**src/rtl/ooo_ckpt_pkg.sv**
```systemverilog
// Shared constants and age helper for the speculative checkpoint store.
`default_nettype none

package ooo_ckpt_pkg;

  localparam int CKPT_DEPTH_DEFAULT   = 8;
  localparam int CKPT_ALLOC_W_DEFAULT = 2;

  typedef int unsigned ckpt_idx_t;

  // Distance of idx from tail around a power-of-two ring.
  function automatic ckpt_idx_t ckpt_age(ckpt_idx_t idx, ckpt_idx_t tail, ckpt_idx_t depth);
    return (idx - tail) & (depth - 1);
  endfunction

endpackage

`default_nettype wire

```
**src/rtl/ckpt_age_match.sv**
```systemverilog
// Combinational tag search returning the oldest valid in-window match.
`default_nettype none

module ckpt_age_match
  import ooo_ckpt_pkg::*;
#(
  parameter int DATA_WIDTH = 32,
  parameter int ROB_WIDTH  = 5,
  parameter int DEPTH      = CKPT_DEPTH_DEFAULT
) (
  input  logic [DEPTH-1:0]            i_valid,
  input  logic [DEPTH*ROB_WIDTH-1:0]  i_tags,
  input  logic [DEPTH*DATA_WIDTH-1:0] i_data,
  input  logic [$clog2(DEPTH)-1:0]    i_tail,
  input  logic [$clog2(DEPTH):0]      i_count,
  input  logic [ROB_WIDTH-1:0]        i_tag,
  output logic                        o_hit,
  output logic [$clog2(DEPTH)-1:0]    o_idx,
  output logic [$clog2(DEPTH)-1:0]    o_age,
  output logic [DATA_WIDTH-1:0]       o_data
);

  localparam int PTR_W = $clog2(DEPTH);
  localparam int CNT_W = PTR_W + 1;

  logic [DEPTH-1:0] match;

  always_comb begin
    for (int i = 0; i < DEPTH; i++) begin
      match[i] = i_valid[i] && (i_tags[i*ROB_WIDTH +: ROB_WIDTH] == i_tag);
    end
  end

  // Scan youngest to oldest so the last hit written is the oldest one.
  always_comb begin
    logic [PTR_W-1:0] idx;
    idx   = '0;
    o_hit = 1'b0;
    o_idx = '0;
    o_age = '0;
    for (int a = DEPTH - 1; a >= 0; a--) begin
      idx = i_tail + PTR_W'(a);
      if (match[idx] && (CNT_W'(a) < i_count)) begin
        o_hit = 1'b1;
        o_idx = idx;
        o_age = PTR_W'(a);
      end
    end
  end

  assign o_data = i_data[o_idx*DATA_WIDTH +: DATA_WIDTH];

endmodule

`default_nettype wire

```
**src/rtl/checkpoint_queue_mw.sv**
```systemverilog
// Multi-lane circular checkpoint store: in-order alloc/commit, oldest-match restore, flush.
`default_nettype none

module checkpoint_queue_mw
  import ooo_ckpt_pkg::*;
#(
  parameter int DATA_WIDTH = 32,
  parameter int ROB_WIDTH  = 5,
  parameter int DEPTH      = CKPT_DEPTH_DEFAULT,
  parameter int ALLOC_W    = CKPT_ALLOC_W_DEFAULT,
  parameter int COMMIT_W   = 2
) (
  input  logic                          clk,
  input  logic                          reset_n,
  input  logic [ALLOC_W-1:0]            i_alloc,
  input  logic [ALLOC_W*ROB_WIDTH-1:0]  i_alloc_tag,
  input  logic [ALLOC_W*DATA_WIDTH-1:0] i_alloc_data,
  output logic                          o_alloc_ready,
  output logic [$clog2(DEPTH):0]        o_free_count,
  input  logic [COMMIT_W-1:0]           i_commit,
  input  logic [COMMIT_W*ROB_WIDTH-1:0] i_commit_tag,
  input  logic                          i_restore,
  input  logic [ROB_WIDTH-1:0]          i_restore_tag,
  output logic                          o_restore_hit,
  output logic [DATA_WIDTH-1:0]         o_restore_data,
  input  logic                          i_flush,
  output logic                          o_empty
);

  localparam int PTR_W = $clog2(DEPTH);
  localparam int CNT_W = PTR_W + 1;

  typedef struct packed {
    logic [DATA_WIDTH-1:0] data;
    logic [ROB_WIDTH-1:0]  rob_tag;
  } checkpoint_t;

  logic [CNT_W-1:0] head_q, head_d, tail_q, tail_d;
  logic [DEPTH-1:0] valid_q, valid_d;
  checkpoint_t      ckpt_q [DEPTH];

  logic [CNT_W-1:0] count, free_cnt, n_alloc, n_free, commit_lim, match_ptr;
  logic [PTR_W-1:0] head_idx, tail_idx, rs_idx, rs_age;
  logic [DEPTH-1:0] wr_en, clr_en, trunc_en;
  checkpoint_t      wr_ckpt [DEPTH];
  logic             alloc_ok, do_restore, rs_hit;
  logic [DATA_WIDTH-1:0]       rs_data;
  logic [DEPTH*ROB_WIDTH-1:0]  tags_flat;
  logic [DEPTH*DATA_WIDTH-1:0] data_flat;

  assign count    = head_q - tail_q;
  assign free_cnt = CNT_W'(DEPTH) - count;
  assign head_idx = head_q[PTR_W-1:0];
  assign tail_idx = tail_q[PTR_W-1:0];

  assign o_alloc_ready = (free_cnt >= CNT_W'(ALLOC_W));
  assign o_free_count  = free_cnt;
  assign o_empty       = (count == '0);

  always_comb begin
    for (int i = 0; i < DEPTH; i++) begin
      tags_flat[i*ROB_WIDTH +: ROB_WIDTH]   = ckpt_q[i].rob_tag;
      data_flat[i*DATA_WIDTH +: DATA_WIDTH] = ckpt_q[i].data;
    end
  end

  ckpt_age_match #(
    .DATA_WIDTH (DATA_WIDTH),
    .ROB_WIDTH  (ROB_WIDTH),
    .DEPTH      (DEPTH)
  ) u_match (
    .i_valid (valid_q),
    .i_tags  (tags_flat),
    .i_data  (data_flat),
    .i_tail  (tail_idx),
    .i_count (count),
    .i_tag   (i_restore_tag),
    .o_hit   (rs_hit),
    .o_idx   (rs_idx),
    .o_age   (rs_age),
    .o_data  (rs_data)
  );

  assign o_restore_hit  = rs_hit;
  assign o_restore_data = rs_hit ? rs_data : '0;
  assign do_restore     = i_restore && rs_hit;

  // Requesting lanes pack densely into consecutive slots from head.
  always_comb begin
    logic [PTR_W-1:0] slot;
    slot    = '0;
    n_alloc = '0;
    wr_en   = '0;
    for (int i = 0; i < DEPTH; i++) begin
      wr_ckpt[i] = '0;
    end
    for (int l = 0; l < ALLOC_W; l++) begin
      if (i_alloc[l]) begin
        slot                  = head_idx + n_alloc[PTR_W-1:0];
        wr_en[slot]           = 1'b1;
        wr_ckpt[slot].data    = i_alloc_data[l*DATA_WIDTH +: DATA_WIDTH];
        wr_ckpt[slot].rob_tag = i_alloc_tag[l*ROB_WIDTH +: ROB_WIDTH];
        n_alloc               = n_alloc + CNT_W'(1);
      end
    end
  end

  assign alloc_ok = !i_flush && !i_restore && (n_alloc <= free_cnt);

  // During a restore, commit may not reach past the surviving matched entry.
  assign commit_lim = do_restore ? (CNT_W'(rs_age) + CNT_W'(1)) : count;

  always_comb begin
    logic             scan;
    logic [PTR_W-1:0] cidx;
    scan   = 1'b1;
    cidx   = '0;
    n_free = '0;
    clr_en = '0;
    for (int k = 0; k < COMMIT_W; k++) begin
      cidx = tail_idx + n_free[PTR_W-1:0];
      if (scan && i_commit[k] && (n_free < commit_lim) && valid_q[cidx] &&
          (ckpt_q[cidx].rob_tag == i_commit_tag[k*ROB_WIDTH +: ROB_WIDTH])) begin
        clr_en[cidx] = 1'b1;
        n_free       = n_free + CNT_W'(1);
      end else begin
        scan = 1'b0;
      end
    end
  end

  always_comb begin
    for (int i = 0; i < DEPTH; i++) begin
      trunc_en[i] = do_restore &&
        (PTR_W'(ckpt_age(ckpt_idx_t'(i), ckpt_idx_t'(tail_idx), ckpt_idx_t'(DEPTH))) > rs_age);
    end
  end

  // Full pointer of the matched slot: same phase as tail unless it sits past the wrap.
  assign match_ptr = {(rs_idx >= tail_idx) ? tail_q[PTR_W] : ~tail_q[PTR_W], rs_idx};

  always_comb begin
    head_d  = head_q;
    tail_d  = tail_q;
    valid_d = valid_q;
    if (i_flush) begin
      head_d  = '0;
      tail_d  = '0;
      valid_d = '0;
    end else begin
      if (do_restore) begin
        head_d = match_ptr + CNT_W'(1);
      end else if (alloc_ok) begin
        head_d = head_q + n_alloc;
      end
      tail_d  = tail_q + n_free;
      valid_d = (valid_q & ~trunc_en & ~clr_en) | (alloc_ok ? wr_en : '0);
    end
  end

  always_ff @(posedge clk or negedge reset_n) begin
    if (!reset_n) begin
      head_q  <= '0;
      tail_q  <= '0;
      valid_q <= '0;
    end else begin
      head_q  <= head_d;
      tail_q  <= tail_d;
      valid_q <= valid_d;
    end
  end

  always_ff @(posedge clk) begin
    for (int i = 0; i < DEPTH; i++) begin
      if (alloc_ok && wr_en[i]) begin
        ckpt_q[i] <= wr_ckpt[i];
      end
    end
  end

endmodule

`default_nettype wire

```
**config.mk**
```make
export PLATFORM = asap7
export DESIGN_NAME = checkpoint_queue_mw
export DESIGN_NICKNAME = d
export VERILOG_FILES = /design/src/rtl/ooo_ckpt_pkg.sv /design/src/rtl/ckpt_age_match.sv /design/src/rtl/checkpoint_queue_mw.sv
export SDC_FILE = /design/constraint.sdc
export NUM_CORES = 1
export LEC_CHECK = 0
export BUFFER_PORTS_ARGS = -buffer_cell BUFx4_ASAP7_75t_R
export CORE_AREA = 1 1 32.9 33.1
export CORNER = TC
export CTS_CLUSTER_SIZE = 24
export DETAILED_ROUTE_END_ITERATION = 10
export DIE_AREA = 0 0 33.9 34.1
export PLACE_DENSITY = 0.54
export SYNTH_ARGS = -nofsm -noshare
export SYNTH_HDL_FRONTEND = slang
export SYNTH_SLANG_ARGS = --single-unit
```
**constraint.sdc**
```tcl
# times in ps, capacitances in fF
create_clock -name clk -period 1180 [get_ports clk]
set_clock_uncertainty 15 [all_clocks]
set_input_delay 59 -clock clk [delete_from_list [all_inputs] [get_ports clk]]
set_output_delay 59 -clock clk [all_outputs]
set_load 2 [all_outputs]
```
* Word-level counts from Yosys, hierarchy flattened
Memories as Yosys holds them, arrays and structs flattened.
Index checks and enable logic that the tools add are counted.
** Storage, ports and cells
- Register bits :: 16
- RAM bits :: 296
- Input bits :: 97
- Output and inout port bits :: 39
- Logic and storage cells :: 266
- Memories :: 1
** Memory list
- ckpt_q :: depth 8, width 37, rd ports 10, clocked after memory_dff 0, wr ports 2, RTL line checkpoint_queue_mw.sv:40 : checkpoint_t ckpt_q [DEPTH];
** Cells by class
- Add/subtract/negate cells :: 25
- $lt $le $gt $ge :: 40
- Eq/ne operators :: 10
- Shifts and indexed selects :: 1
- Muxes and demuxes :: 117
- Bitwise logic cells :: 11
- Reductions and logical operators :: 58
** Operators by type and width (number)
- bitwise mux 296 bit :: 3
- two-way mux 296 bit :: 2
- demux 37 bit (select 3 bit) :: 4
- AND 296 bit :: 1
- two-way mux 37 bit :: 8
- indexed part select 256 x 9 -> 32 bit :: 1
- OR reduction 37 bit :: 6
- two-way mux 3 bit :: 22
- == test 5 bit :: 10
- logical AND 1 bit :: 48
- two-way mux 1 bit :: 48
- two-way mux 8 bit :: 6
- less-than comparator 3 x 4 -> 1 bit (second input constant) :: 11
- two-way mux 32 bit :: 1
- binary-select mux 1 bit (select 3 bit) :: 10
- two-way mux 4 bit :: 7
- greater-than comparator 3 bit :: 8
- OR 8 bit :: 3
- AND 8 bit :: 2
- less-than comparator 3 x 4 -> 1 bit (first input constant) :: 4
- NOT 8 bit :: 2
- adder 3 bit (second input constant) :: 4
- adder 4 x 1 -> 4 bit (second input constant) :: 3
- demux 1 bit (select 3 bit) :: 4
- other kinds (25) :: 44

* Depth between registers and ports, before layout
Gate-level depths: netlist of the first run.
An unclocked memory read counts as a cell.
- Depth after elaboration :: 32
- Depth in mapped cells :: 25
- Depth with buffers taken out :: 18

* Modules after synthesis
Synthesis of the first run repeated with hierarchy kept, for this count alone.
** Second synthesis, totals
- Cell total of the unflattened synthesis :: 3599
- Area total of the unflattened synthesis :: 432.268 um2
** By module, submodules not included
- checkpoint_queue_mw :: times used 1, cells each 1981, area an instance 259.291 um2, seq. area each 92.379 um2
- ckpt_age_match :: times used 1, cells each 1618, area an instance 172.977 um2, seq. area each 0.000 um2

* Least setup slack after synthesis of the first run
Ideal clock, no wire load.
- Kind :: flip-flop to output port
- Start point :: reg tail_q[0]
- End point :: out o_restore_data[21]
- Arrival :: 821.0 ps
- Data required time :: 1106.0 ps
- Path slack :: 285.0 ps
- Cell stages (with the launch flop) :: 26
- Path buffers :: 8
- Cells stage by stage :: DFFASRHQNx1 > INVx3 > BUFx2 > BUFx2 > BUFx2 > NAND2x1 > FAx1 > FAx1 > XOR2x2 > XNOR2x2 > OR3x2 > AND2x2 > AO22x1 > BUFx3 > OR3x1 > AO21x1 > OA211x2 > NAND2x1 > AND2x2 > BUFx2 > BUFx2 > BUFx2 > BUFx2 > AOI21x1 > AO21x1 > OA211x2
** On the way
- Word-level cells in the longest chain between the ends :: 14
- Elaborated cells between the ends (all ways) :: 58
- Those cells by class :: add/sub: 8; order compare: 8; shift: 1; mux: 33; reduce/logical: 8
** RTL lines
- start, declared :: RTL line checkpoint_queue_mw.sv:38 : logic [CNT_W-1:0] head_q, head_d, tail_q, tail_d;
- start signal, assigned :: RTL line checkpoint_queue_mw.sv:168 : tail_q <= tail_d;
- parallel branches: the longest is 13 deep, another holds subtractor 4 bit
- two-way mux 32 bit * :: RTL line checkpoint_queue_mw.sv:85 : assign o_restore_data = rs_hit ? rs_data : '0;
- end, declared :: RTL line checkpoint_queue_mw.sv:25 : output logic [DATA_WIDTH-1:0] o_restore_data,
Mark *: on every way between the ends. The select of a mux whose other input is x is not followed.

* Worst setup path in the final report of the first run
- Start point :: reg head_q[1]
- End point :: out o_restore_data[24]
** On the way
- Word-level cells in the longest chain between the ends :: 13
- Elaborated cells between the ends (all ways) :: 35
- Those cells by class :: add/sub: 1; order compare: 8; shift: 1; mux: 17; reduce/logical: 8
** RTL lines
- start, declared :: RTL line checkpoint_queue_mw.sv:38
- start signal, assigned :: RTL line checkpoint_queue_mw.sv:163 : head_q <= '0;
- start signal, assigned :: RTL line checkpoint_queue_mw.sv:167 : head_q <= head_d;
- subtractor 4 bit * :: RTL line checkpoint_queue_mw.sv:51 : assign count = head_q - tail_q;
- less-than comparator 3 x 4 -> 1 bit :: RTL line ckpt_age_match.sv:43 : if (match[idx] && (CNT_W'(a) < i_count)) begin
- logical AND 1 bit :: RTL line ckpt_age_match.sv:43
- two-way mux 3 bit (8 in series) :: RTL line ckpt_age_match.sv:43
- indexed part select 256 x 9 -> 32 bit :: RTL line ckpt_age_match.sv:51 : assign o_data = i_data[o_idx*DATA_WIDTH +: DATA_WIDTH];
- two-way mux 32 bit * :: RTL line checkpoint_queue_mw.sv:85
Mark *: on every way between the ends. The rest lies on a longest branch, timed or not.

==> results of run 1 <==
-- stage by stage --
stage	worst slack, ps	total power (uW)
floorplan	285.0	691.6
global placement	236.7	725.6
detailed placement	223.9	728.2
CTS	122.0	960.9
global route	82.22	985.1
finish	107.1	961.3
-- cells in the final DEF, fill, tap and decap left out, drive strengths merged, types with 44 or more instances in the layout --
cell	n
AND2	120
AND3	52
AO21	75
AO22	154
AOI21	44
AOI22	225
BUF	317
DFFHQN	296
INV	148
NAND2	129
OA21	67
OA211	149
OAI22	226
OR3	57
-- cell type report --
class / count / area (sq um)
tie: 16 / 0.6998
inverter: 141 / 6.226
tap: 296 / 8.631
sequential: 312 / 92.38
multi-input combinational: 1498 / 181.6
timing repair buffer: 291 / 26.38
clock inverter: 7 / 0.6124
clock buffer: 26 / 6.474
fill: 4508 / 692.1
-- state kept, by name (all words and copies together), names as in the netlist --
register,cells
head_q,4
valid_q,8
ckpt_q,296
tail_q,4
-- worst max-delay path, cell delays in order (launching register included) --
cell,delay [ps]
DFFASRHQNx1,93
INVx1,50
FAx1,41
FAx1,30
XOR2x2,43
XNOR2x2,48
OR3x2,47
AND2x2,26
AO22x1,53
OR3x1,39
AO21x1,22
OA211x2,40
NAND2x1,28
AND2x2,81
BUFx10,65
NAND2x1,17
OA211x2,42
OR3x1,29
OA211x2,36
BUFx4,29
-- power breakdown --
| part | internal [uW] | total (uW) | switching [uW] | leakage [uW] |
|---|---|---|---|---|
| clock network | 116 | 234 | 118 | 0.0106 |
| registers | 427 | 485 | 57.3 | 0.0678 |
| logic | 129 | 243 | 114 | 0.230 |
-- cells by family after synthesis --
group | count (synthesis) | share of synthesized area
fa+ha+maj | 12 | 0.005919
flops | 312 | 0.3049
buf+inv | 444 | 0.09577
compound gates | 999 | 0.4341
simple gates | 434 | 0.1310
other cells | 1 | 0.0001444
xor+xnor | 53 | 0.02815
-- layer usage --
layer | vias to the layer above | track usage | routed length (um)
M5 | 2 | 0.01290 | 176
M6 | 0 | 0 | 0
M7 | - | 0 | 0
M4 | 141 | 0.01803 | 837
M2 | 14020 | 0.2316 | 3851
M1 | 8415 | - | -
M3 | 1627 | 0.1911 | 4515
-- how the worst min path moves through the flow --
stage | startpoint | to | slack (ps)
2_1_floorplan | reset_n | head_q[0]$_DFFE_PN0P_ | 23
3_3_place_gp | ckpt_q[4][9]$_DFFE_PP_ | ckpt_q[4][9]$_DFFE_PP_ | 36
3_5_place_dp | ckpt_q[4][33]$_DFFE_PP_ | ckpt_q[4][33]$_DFFE_PP_ | 37
4_1_cts | i_alloc_data[0] | ckpt_q[0][5]$_DFFE_PP_ | 6
5_1_grt | i_alloc_data[18] | ckpt_q[0][23]$_DFFE_PP_ | 5
6_report | i_alloc_data[0] | ckpt_q[0][5]$_DFFE_PP_ | 10
==> results.cfg, run 1 <==
[worst_hold_path]
min_path_type = in2reg
hold_depth = 4

[sta]
finalHoldViolations = 0
totalNegativeSetupSlack_ps = 0
max_slew_margin = 0.09834
clock.fmax_ghz = 0.9320
finalSetupViolations = 0
period_needed_ps = 1073
rsz0062_at_grt = no
slew_violations = 0
final.hold.worst_slack_ps = 10.26
timing.final.crit_share = 0.9093
tightest_slew_ps = 288.5

[clock_tree]
cts.htree.levels = 1
cell_at_the_root_of_the_clock_tree = BUFx8
cts_inserted_buffers = 19
ctsLongestPathBuffers = 3
clk_pin_slew_ps = 17
cts_hold_buf = 116
post_cts.repair.setup_buffers = 0
worstSkewPairLatency_ps = 90
post_cts_sizing = 0
cts_tree = done
cts.sinks = 312

[floorplan]
fp.coreArea_sq_mm = 0.001015
die_area_sq_mm = 0.001156
floorplan.io_pins = 136
core.rowCount = 118
initial_core_util = 0.2985
die_height_um = 34.10
die-width_um = 33.90

[setup_path]
cp-endpoint = o_restore_data[24]
path_max_fanout = 78
cp.required_ps = 1106
r2r.worst_path.cells = 18
setup.reg_to_reg.worst_slack_ps = 277
launch_point_of_the_worst_reg_to_reg_path = head_q[1]$_DFFE_PN0P_
regToRegEndpoint = valid_q[5]$_DFF_PN0_
crit_start = head_q[1]$_DFFE_PN0P_
start_kind = flop
critical_path_arrival_ps = 999
crit_path_kind = reg2out
cp-end-kind = primary output

[synthesis]
synth-warning-count = 1
async_reset_ff_frac = 0.05128
synth.largest_area_cell = DFFHQNx1
synth.cells.most_frequent = 296 x DFFHQNx1, 289 x BUFx2, 226 x OAI22x1
yosysTopAreaCellShare = 0.2849
synth_cells = 2255
mappedNetlistArea_sq_um = 303.0
yosysSeqAreaShare = 0.3049
yosysUniqueCellTypes = 49
syn_avg_cell_area_sq_um = 0.1344
cells_taking_the_most_area_after_synthesis = DFFHQNx1 28%, OAI22x1 11%, AOI22x1 11%, BUFx2 7.0%, AO22x1 6.7%
synth_top_flop_cell = DFFHQNx1
synth.ff_latch_count = 312
yosysMostFrequentCell = DFFHQNx1

[place]
dp_hpwl_mm = 5.657
place.detailed.instances = 2438
place.gp.congestion = 0.5865
io_buffer_count = 135
placed_area_sq_um = 307.4

[global_route]
total_track_usage = 0.09374
grt_first_pass_wirelength_mm = 13.50
grt_start_max_net_pins = 85
gr-total-overflow = 0
via_count_of_the_first_global_routing_pass = 21280

[cells_and_area]
diodes = 0
utilization = 0.3182
final_cell_count_no_fill = 2587
nNetsFinal = 2379
area_growth_syn_to_layout_pct = 6.593
post-route-cell-area_sq_um = 322.9
share_of_layout_cells_above_drive_strength_1 = 0.3365

[drt]
post-route-drc-count = 0
drt_pass1_iterations = 4
first_iter_violations = 554
routed_via_density = 9.356
routed_wl_mm = 9.380
dr_total_vias = 24200
wire_per_inst_um = 3.626
ant_nets = 0

[power_and_ir_drop]
ir_worst_vdd_mv = 1.050
power_density_mw_per_mm2 = 2977
pleak_uw = 0.3085

[job]
drv_cap = 0

[run_status]
outcome = completed
Note: power is estimated with default switching activity, not from simulation.
==> run 2: changes to the inputs <==
PLACE_DENSITY = unset   (was 0.54)
PLACE_DENSITY_LB_ADDON = 0.1   (was unset)
==> run 2 against run 1 <==
Critical path depth unchanged. Die area unchanged. Sequential power about the same. Hold slack got worse by 2.7 ps. Routed wire length rose by 9.7%. Total power rose by 2.5%. Setup slack improved by 19 ps. Cell count is the same. Sequential share of layout area fell by 0.072 points. Count of clock-buffer cells in the layout rose by 4. Non-clock buffer count unchanged.
==> results.cfg, run 2 (synthesized netlist as in run 1, its figures left out) <==
[setup_path]
critical_path_arrival_ps = 980
path_max_fanout = 76
start_kind = flop
crit_path_kind = reg2out
cp-end-kind = primary output
crit_start = head_q[1]$_DFFE_PN0P_
cp.required_ps = 1106
launch_point_of_the_worst_reg_to_reg_path = head_q[1]$_DFFE_PN0P_

[power_and_ir_drop]
internal_power_summed_over_all_cells_uw = 692.0
ir_worst_vdd_mv = 1.218
share_seq_of_total_power = 0.493
share_clk_of_total_power = 0.260
power.share.switching = 0.2970
power_density_mw_per_mm2 = 3042
combinationalPowerShare = 0.247
pleak_uw = 0.3094
netSwitchingPower_uw = 292.5

[cells_and_area]
area_growth_syn_to_layout_pct = 6.862
number_of_flip_flops_in_the_largest_register = 296
multi_input_comb_area_sq_um = 181.6
utilization = 0.3190
top_register = ckpt_q
diodes = 0
share_of_layout_cells_above_drive_strength_1 = 0.3370
n_fill_cell = 4636
mostFrequentLayoutCell = DFFHQNx1
layout_top_registers = ckpt_q x296, valid_q x8
commonest_cells_after_routing_fill_and_taps_aside = 296 x DFFHQNx1, 226 x OAI22x1, 225 x AOI22x1
nNetsFinal = 2380
post-route-cell-area_sq_um = 323.8
area.sequential_sq_um = 92.38

[floorplan]
core.rowCount = 118
initial_core_util = 0.2985
floorplan.io_pins = 136
die_height_um = 34.10
die_area_sq_mm = 0.001156
fp.coreArea_sq_mm = 0.001015
die-width_um = 33.90

[place]
placed_area_sq_um = 307.2
place.gp.congestion = 0.5662
io_buffer_count = 135
dp_hpwl_mm = 6.110
placement.setup.worst_slack_ps = 251.2

[sta]
setup_slack_ps = 125.8
slew_violations = 0
finalSetupViolations = 0
max_slew_margin = 0.01762
period_needed_ps = 1054
timing.final.crit_share = 0.8934
rsz0062_at_grt = no
totalNegativeSetupSlack_ps = 0
clock.fmax_ghz = 0.9486
finalHoldViolations = 0
tightest_slew_ps = 314.4

[drt]
dr_total_vias = 24300
ant_nets = 0
wire_per_inst_um = 3.978
drt_pass1_iterations = 6
post-route-drc-count = 0
routed_wl_mm = 10.29
routed_via_density = 9.393
first_iter_violations = 593

[global_route]
grt_first_pass_wirelength_mm = 14.33
via_count_of_the_first_global_routing_pass = 21090
total_track_usage = 0.1026
grt_start_max_net_pins = 85
gr-total-overflow = 0

[run_status]
outcome = completed

[clock_tree]
ctsLongestPathBuffers = 3
cts_hold_buf = 116
post_cts.repair.setup_buffers = 0
worstSkewPairLatency_ps = 92
cell_at_the_root_of_the_clock_tree = BUFx8
clk_pin_slew_ps = 17
cts.sinks = 312
cts.htree.levels = 1
post_cts_sizing = 0
cts_tree = done
cts_inserted_buffers = 20

[worst_hold_path]
min_path_type = in2reg
worstHoldStart = i_alloc_tag[2]

[job]
drv_cap = 0
-- run 2: per-stage QoR --
step	hold slack [ps]	std cells	total power [uW]
2_1_floorplan	22.84	2270	691.6
5_1_grt	2.249	2587	1012
4_1_cts	1.996	2587	988.5
3_5_place_dp	36.59	2438	730.9
3_3_place_gp	36.29	2438	729.9
6_report	7.564	2587	984.9
-- run 2: worst paths after layout --
check	to	slack (ps)	cells past startpoint
min in group asynchronous	valid_q[0]$_DFF_PN0_	17	4
max	o_restore_data[26]	126	19
min	ckpt_q[7][2]$_DFFE_PP_	8	4
max in group asynchronous	valid_q[5]$_DFF_PN0_	1104	4
min reg2reg	ckpt_q[4][18]$_DFFE_PP_	37	1
max reg2reg	valid_q[5]$_DFF_PN0_	245	18
-- run 2: power by group through the flow --
stage          Clock (uW)  Sequential (uW)  Combinational [uW]
2_1_floorplan           0              486                 206
3_3_place_gp            0              496                 234
3_5_place_dp            0              496                 235
4_1_cts               260              486                 243
5_1_grt               268              489                 255
6_report              256              486                 243
-- run 2: cell type report --
cell class,instances,area share
clock buffers,30,0.02364
tie cells,16,0.002162
repair buffers,291,0.08074
well taps,296,0.02666
inverters,141,0.01927
flip-flops and latches,312,0.2853
multi-input cells,1498,0.5607
clock inverters,3,0.001441
-- run 2: layer usage --
metal | vias to the layer above | wire (um) | track usage
M1 | 8416 | - | -
M2 | 14270 | 4492 | 0.2616
M3 | 1453 | 4872 | 0.2045
M4 | 161 | 731 | 0.01740
M5 | 2 | 187 | 0.01334
M6 | 2 | 4 | 0.0003711
M7 | - | 3 | 0.0003381
-- run 2: worst max-delay path, cell delays in order (launching register included) --
cell,delay [ps]
DFFASRHQNx1,94
INVx1,48
FAx1,41
FAx1,29
XOR2x2,43
XNOR2x2,48
OR3x2,48
AND2x2,26
AO22x1,53
OR3x1,40
AO21x1,23
OA211x2,41
NAND2x1,30
AND2x2,38
BUFx6f,33
NAND2x1,20
OA211x2,47
OR3x1,31
OA211x2,38
BUFx4,30
==> run 3: changes to the inputs <==
ABC_AREA = 1   (was unset)
CORE_AREA = 1 1 34.3 34.5   (was 1 1 32.9 33.1)
DIE_AREA = 0 0 35.3 35.5   (was 0 0 33.9 34.1)
==> run 3 against run 2 <==
Combinational power is 110% higher. Routed wire length up 10%. Clock power decreased by 6%. First-iteration DRC count up 31%. Non-clock buffer count is 76 lower. Synthesized cell count increased by 24%. Fmax down 1.9%. Count of clock-buffer cells in the layout did not move. Die area rose by 8.4%. Cell count rose by 20%. Largest power group unchanged.
==> results.cfg, run 3 <==
[cells_and_area]
layout_top_registers = ckpt_q x296, valid_q x8
area.sequential_sq_um = 92.38
nNetsFinal = 2894
top_register = ckpt_q
number_of_flip_flops_in_the_largest_register = 296
mostFrequentLayoutCell = AO21x1
area_growth_syn_to_layout_pct = 5.099
diodes = 0
share_of_layout_cells_above_drive_strength_1 = 0.1472
commonest_cells_after_routing_fill_and_taps_aside = 579 x AO21x1, 439 x NOR2x1, 299 x AO32x1
n_fill_cell = 5303
multi_input_comb_area_sq_um = 209.7

[synthesis]
synth.ff_latch_count = 312
synth-warning-count = 1
yosys.area_share.simple = 0.2262
synth.cells.most_frequent = 579 x AO21x1, 439 x NOR2x1, 299 x AO32x1
synth_top_flop_cell = DFFHQNx1
synth_compound_gate_area_share = 0.3826
synth_cells = 2800
synth.largest_area_cell = DFFHQNx1
yosysUniqueCellTypes = 39
syn_avg_cell_area_sq_um = 0.1180
synth-adder-area-share = 0.002251
yosysMostFrequentCell = AO21x1
post_synth_xor_area_fraction = 0.02379
yosysSeqAreaShare = 0.2797
cells_taking_the_most_area_after_synthesis = DFFHQNx1 26%, AO21x1 15%, NOR2x1 12%, AO32x1 11%, AOI21x1 5.8%
synth_comb_area_leader = compound AO/OA/AOI/OAI gates
async_reset_ff_frac = 0.05128
yosysTopAreaCellShare = 0.2613
mappedNetlistArea_sq_um = 330.3

[floorplan]
die-width_um = 35.30
initial_core_util = 0.2990
die_height_um = 35.50
fp.coreArea_sq_mm = 0.001105
die_area_sq_mm = 0.001253
floorplan.io_pins = 136
core.rowCount = 123

[sta]
max_slew_margin = 0.09544
setup_slack_ps = 104.9
timing.final.crit_share = 0.9111
finalHoldViolations = 0
totalNegativeSetupSlack_ps = 0
tightest_slew_ps = 289.5
clock.fmax_ghz = 0.9302
period_needed_ps = 1075
finalSetupViolations = 0
rsz0062_at_grt = no
slew_violations = 0

[power_and_ir_drop]
internal_power_summed_over_all_cells_uw = 935.7
power.share.switching = 0.3414
pleak_uw = 0.3118
ir_worst_vdd_mv = 1.252
share_clk_of_total_power = 0.170
netSwitchingPower_uw = 485.2
power_density_mw_per_mm2 = 4095
combinationalPowerShare = 0.366
share_seq_of_total_power = 0.464

[setup_path]
regToRegEndpoint = head_q[3]$_DFFE_PN0P_
timing.critical_path.buf_inv = 6
crit_top_cell = NOR2x1
cp.required_ps = 1106
cp-end-kind = primary output
setup.reg_to_reg.worst_slack_ps = 247
cp-endpoint = o_restore_data[4]
start_kind = flop
crit_path_top_delay_cell = INVx3
critical_path.max_stage_delay_ps = 89
launch_point_of_the_worst_reg_to_reg_path = tail_q[1]$_DFF_PN0_
r2r.worst_path.cells = 22
crit_start = tail_q[1]$_DFF_PN0_
crit_cells = 21
critPathTopFamily = buffers and inverters
cp_cell_sequence = BUFx3 -> NOR2x1 -> NOR2x2 -> INVx1 -> AOI21x1 -> OR2x2 -> NOR2x1 -> NOR2x1 -> INVx2 -> AOI21x1 -> OAI21x1 -> NAND2x1 -> NAND2x2 -> NAND2x2 -> INVx3 -> BUFx3 -> AO21x1 -> AO21x1 -> AO21x1 -> NOR2x1 -> BUFx4
path_max_fanout = 69
critical_path_arrival_ps = 1001
crit_path_kind = reg2out

[drt]
drt_pass1_iterations = 4
wire_per_inst_um = 3.641
post-route-drc-count = 0
first_iter_violations = 777
dr_total_vias = 27780
ant_nets = 0
routed_wl_mm = 11.33
routed_via_density = 8.923

[global_route]
gr-total-overflow = 0
via_count_of_the_first_global_routing_pass = 24290
total_track_usage = 0.1044
grt_first_pass_wirelength_mm = 16.00
grt_start_max_net_pins = 115

[clock_tree]
cell_at_the_root_of_the_clock_tree = BUFx8
cts.sinks = 312
cts_inserted_buffers = 19
cts.htree.levels = 1
cts_tree = done
worstSkewPairLatency_ps = 94
clk_pin_slew_ps = 17
post_cts.repair.setup_buffers = 0
ctsLongestPathBuffers = 3

[run_status]
outcome = completed

[job]
drv_cap = 0

[place]
dp_hpwl_mm = 6.996
placement.setup.worst_slack_ps = 219.2
io_buffer_count = 135
place.gp.congestion = 0.5752

[worst_hold_path]
hold_depth = 3
min_path_type = in2reg
worstHoldStart = i_alloc_data[41]
[run 3: metal layers]
layer  up-vias  track usage  wire length [um]
M1        9913            -                 -
M2       15970       0.2584              4763
M3        1747       0.2150              5477
M4         145      0.01842               886
M5           0      0.01303               206
M6           0            0                 0
M7           -            0                 0
[run 3: cell type report]
type / count / area share
Clock buffer: 30 / 0.02037
Clock inverter: 2 / 0.0006301
Inverter: 165 / 0.02163
Multi-Input combinational cell: 2065 / 0.6040
Sequential cell: 312 / 0.2661
Tap cell: 308 / 0.02587
Tie cell: 16 / 0.002016
Timing Repair Buffer: 215 / 0.05931
[run 3: how the worst min path moves through the flow]
| stage | to |
|---|---|
| after CTS | ckpt_q[6][6]$_DFFE_PP_ |
| after floorplan | head_q[0]$_DFFE_PN0P_ |
| final | ckpt_q[5][14]$_DFFE_PP_ |
| after global placement | head_q[2]$_DFFE_PN0P_ |
| after global routing | ckpt_q[7][14]$_DFFE_PP_ |
| after detailed placement | head_q[2]$_DFFE_PN0P_ |
[run 3: worst register-to-register path: cells and delay by family, from the launching register on]
kind / cells / stage delay (ps)
compound gates: 6 / 143
simple gates: 11 / 358
buf+inv: 5 / 327
flops: 1 / 75
[run 3: logic make-up after synthesis]
kind of cell / count (synthesis)
xor+xnor: 49
flops: 312
compound gates: 1229
buf+inv: 422
simple gates: 783
fa+ha+maj: 4
other cells: 1
[run 3: metrics by stage]
step / std cells / utilization / power (uW) / area (sq um) / hold slack (ps)
6_report: 3113 / 0.3142 / 1421 / 347.1 / 4.927
5_1_grt: 3113 / 0.3142 / 1465 / 347.1 / 0.3049
4_1_cts: 3105 / 0.3136 / 1422 / 346.5 / 0.05704
3_5_place_dp: 3035 / 0.3045 / 1183 / 336.4 / 53.66
3_3_place_gp: 3035 / 0.3045 / 1181 / 336.4 / 53.47
2_1_floorplan: 2815 / - / 1102 / 330.9 / 22.84
[run 3: timing repair]
action,4_1_cts,5_1_grt
endpoints found under the hold margin,161,9
hold buffers,38,7
resized for setup,0,0
[run 3: power by group through the flow]
stage	Combinational [uW]	Clock, uW	Sequential (uW)
2_1_floorplan	453	0	650
3_3_place_gp	511	0	670
3_5_place_dp	514	0	670
4_1_cts	519	244	659
5_1_grt	546	253	666
6_report	521	241	659
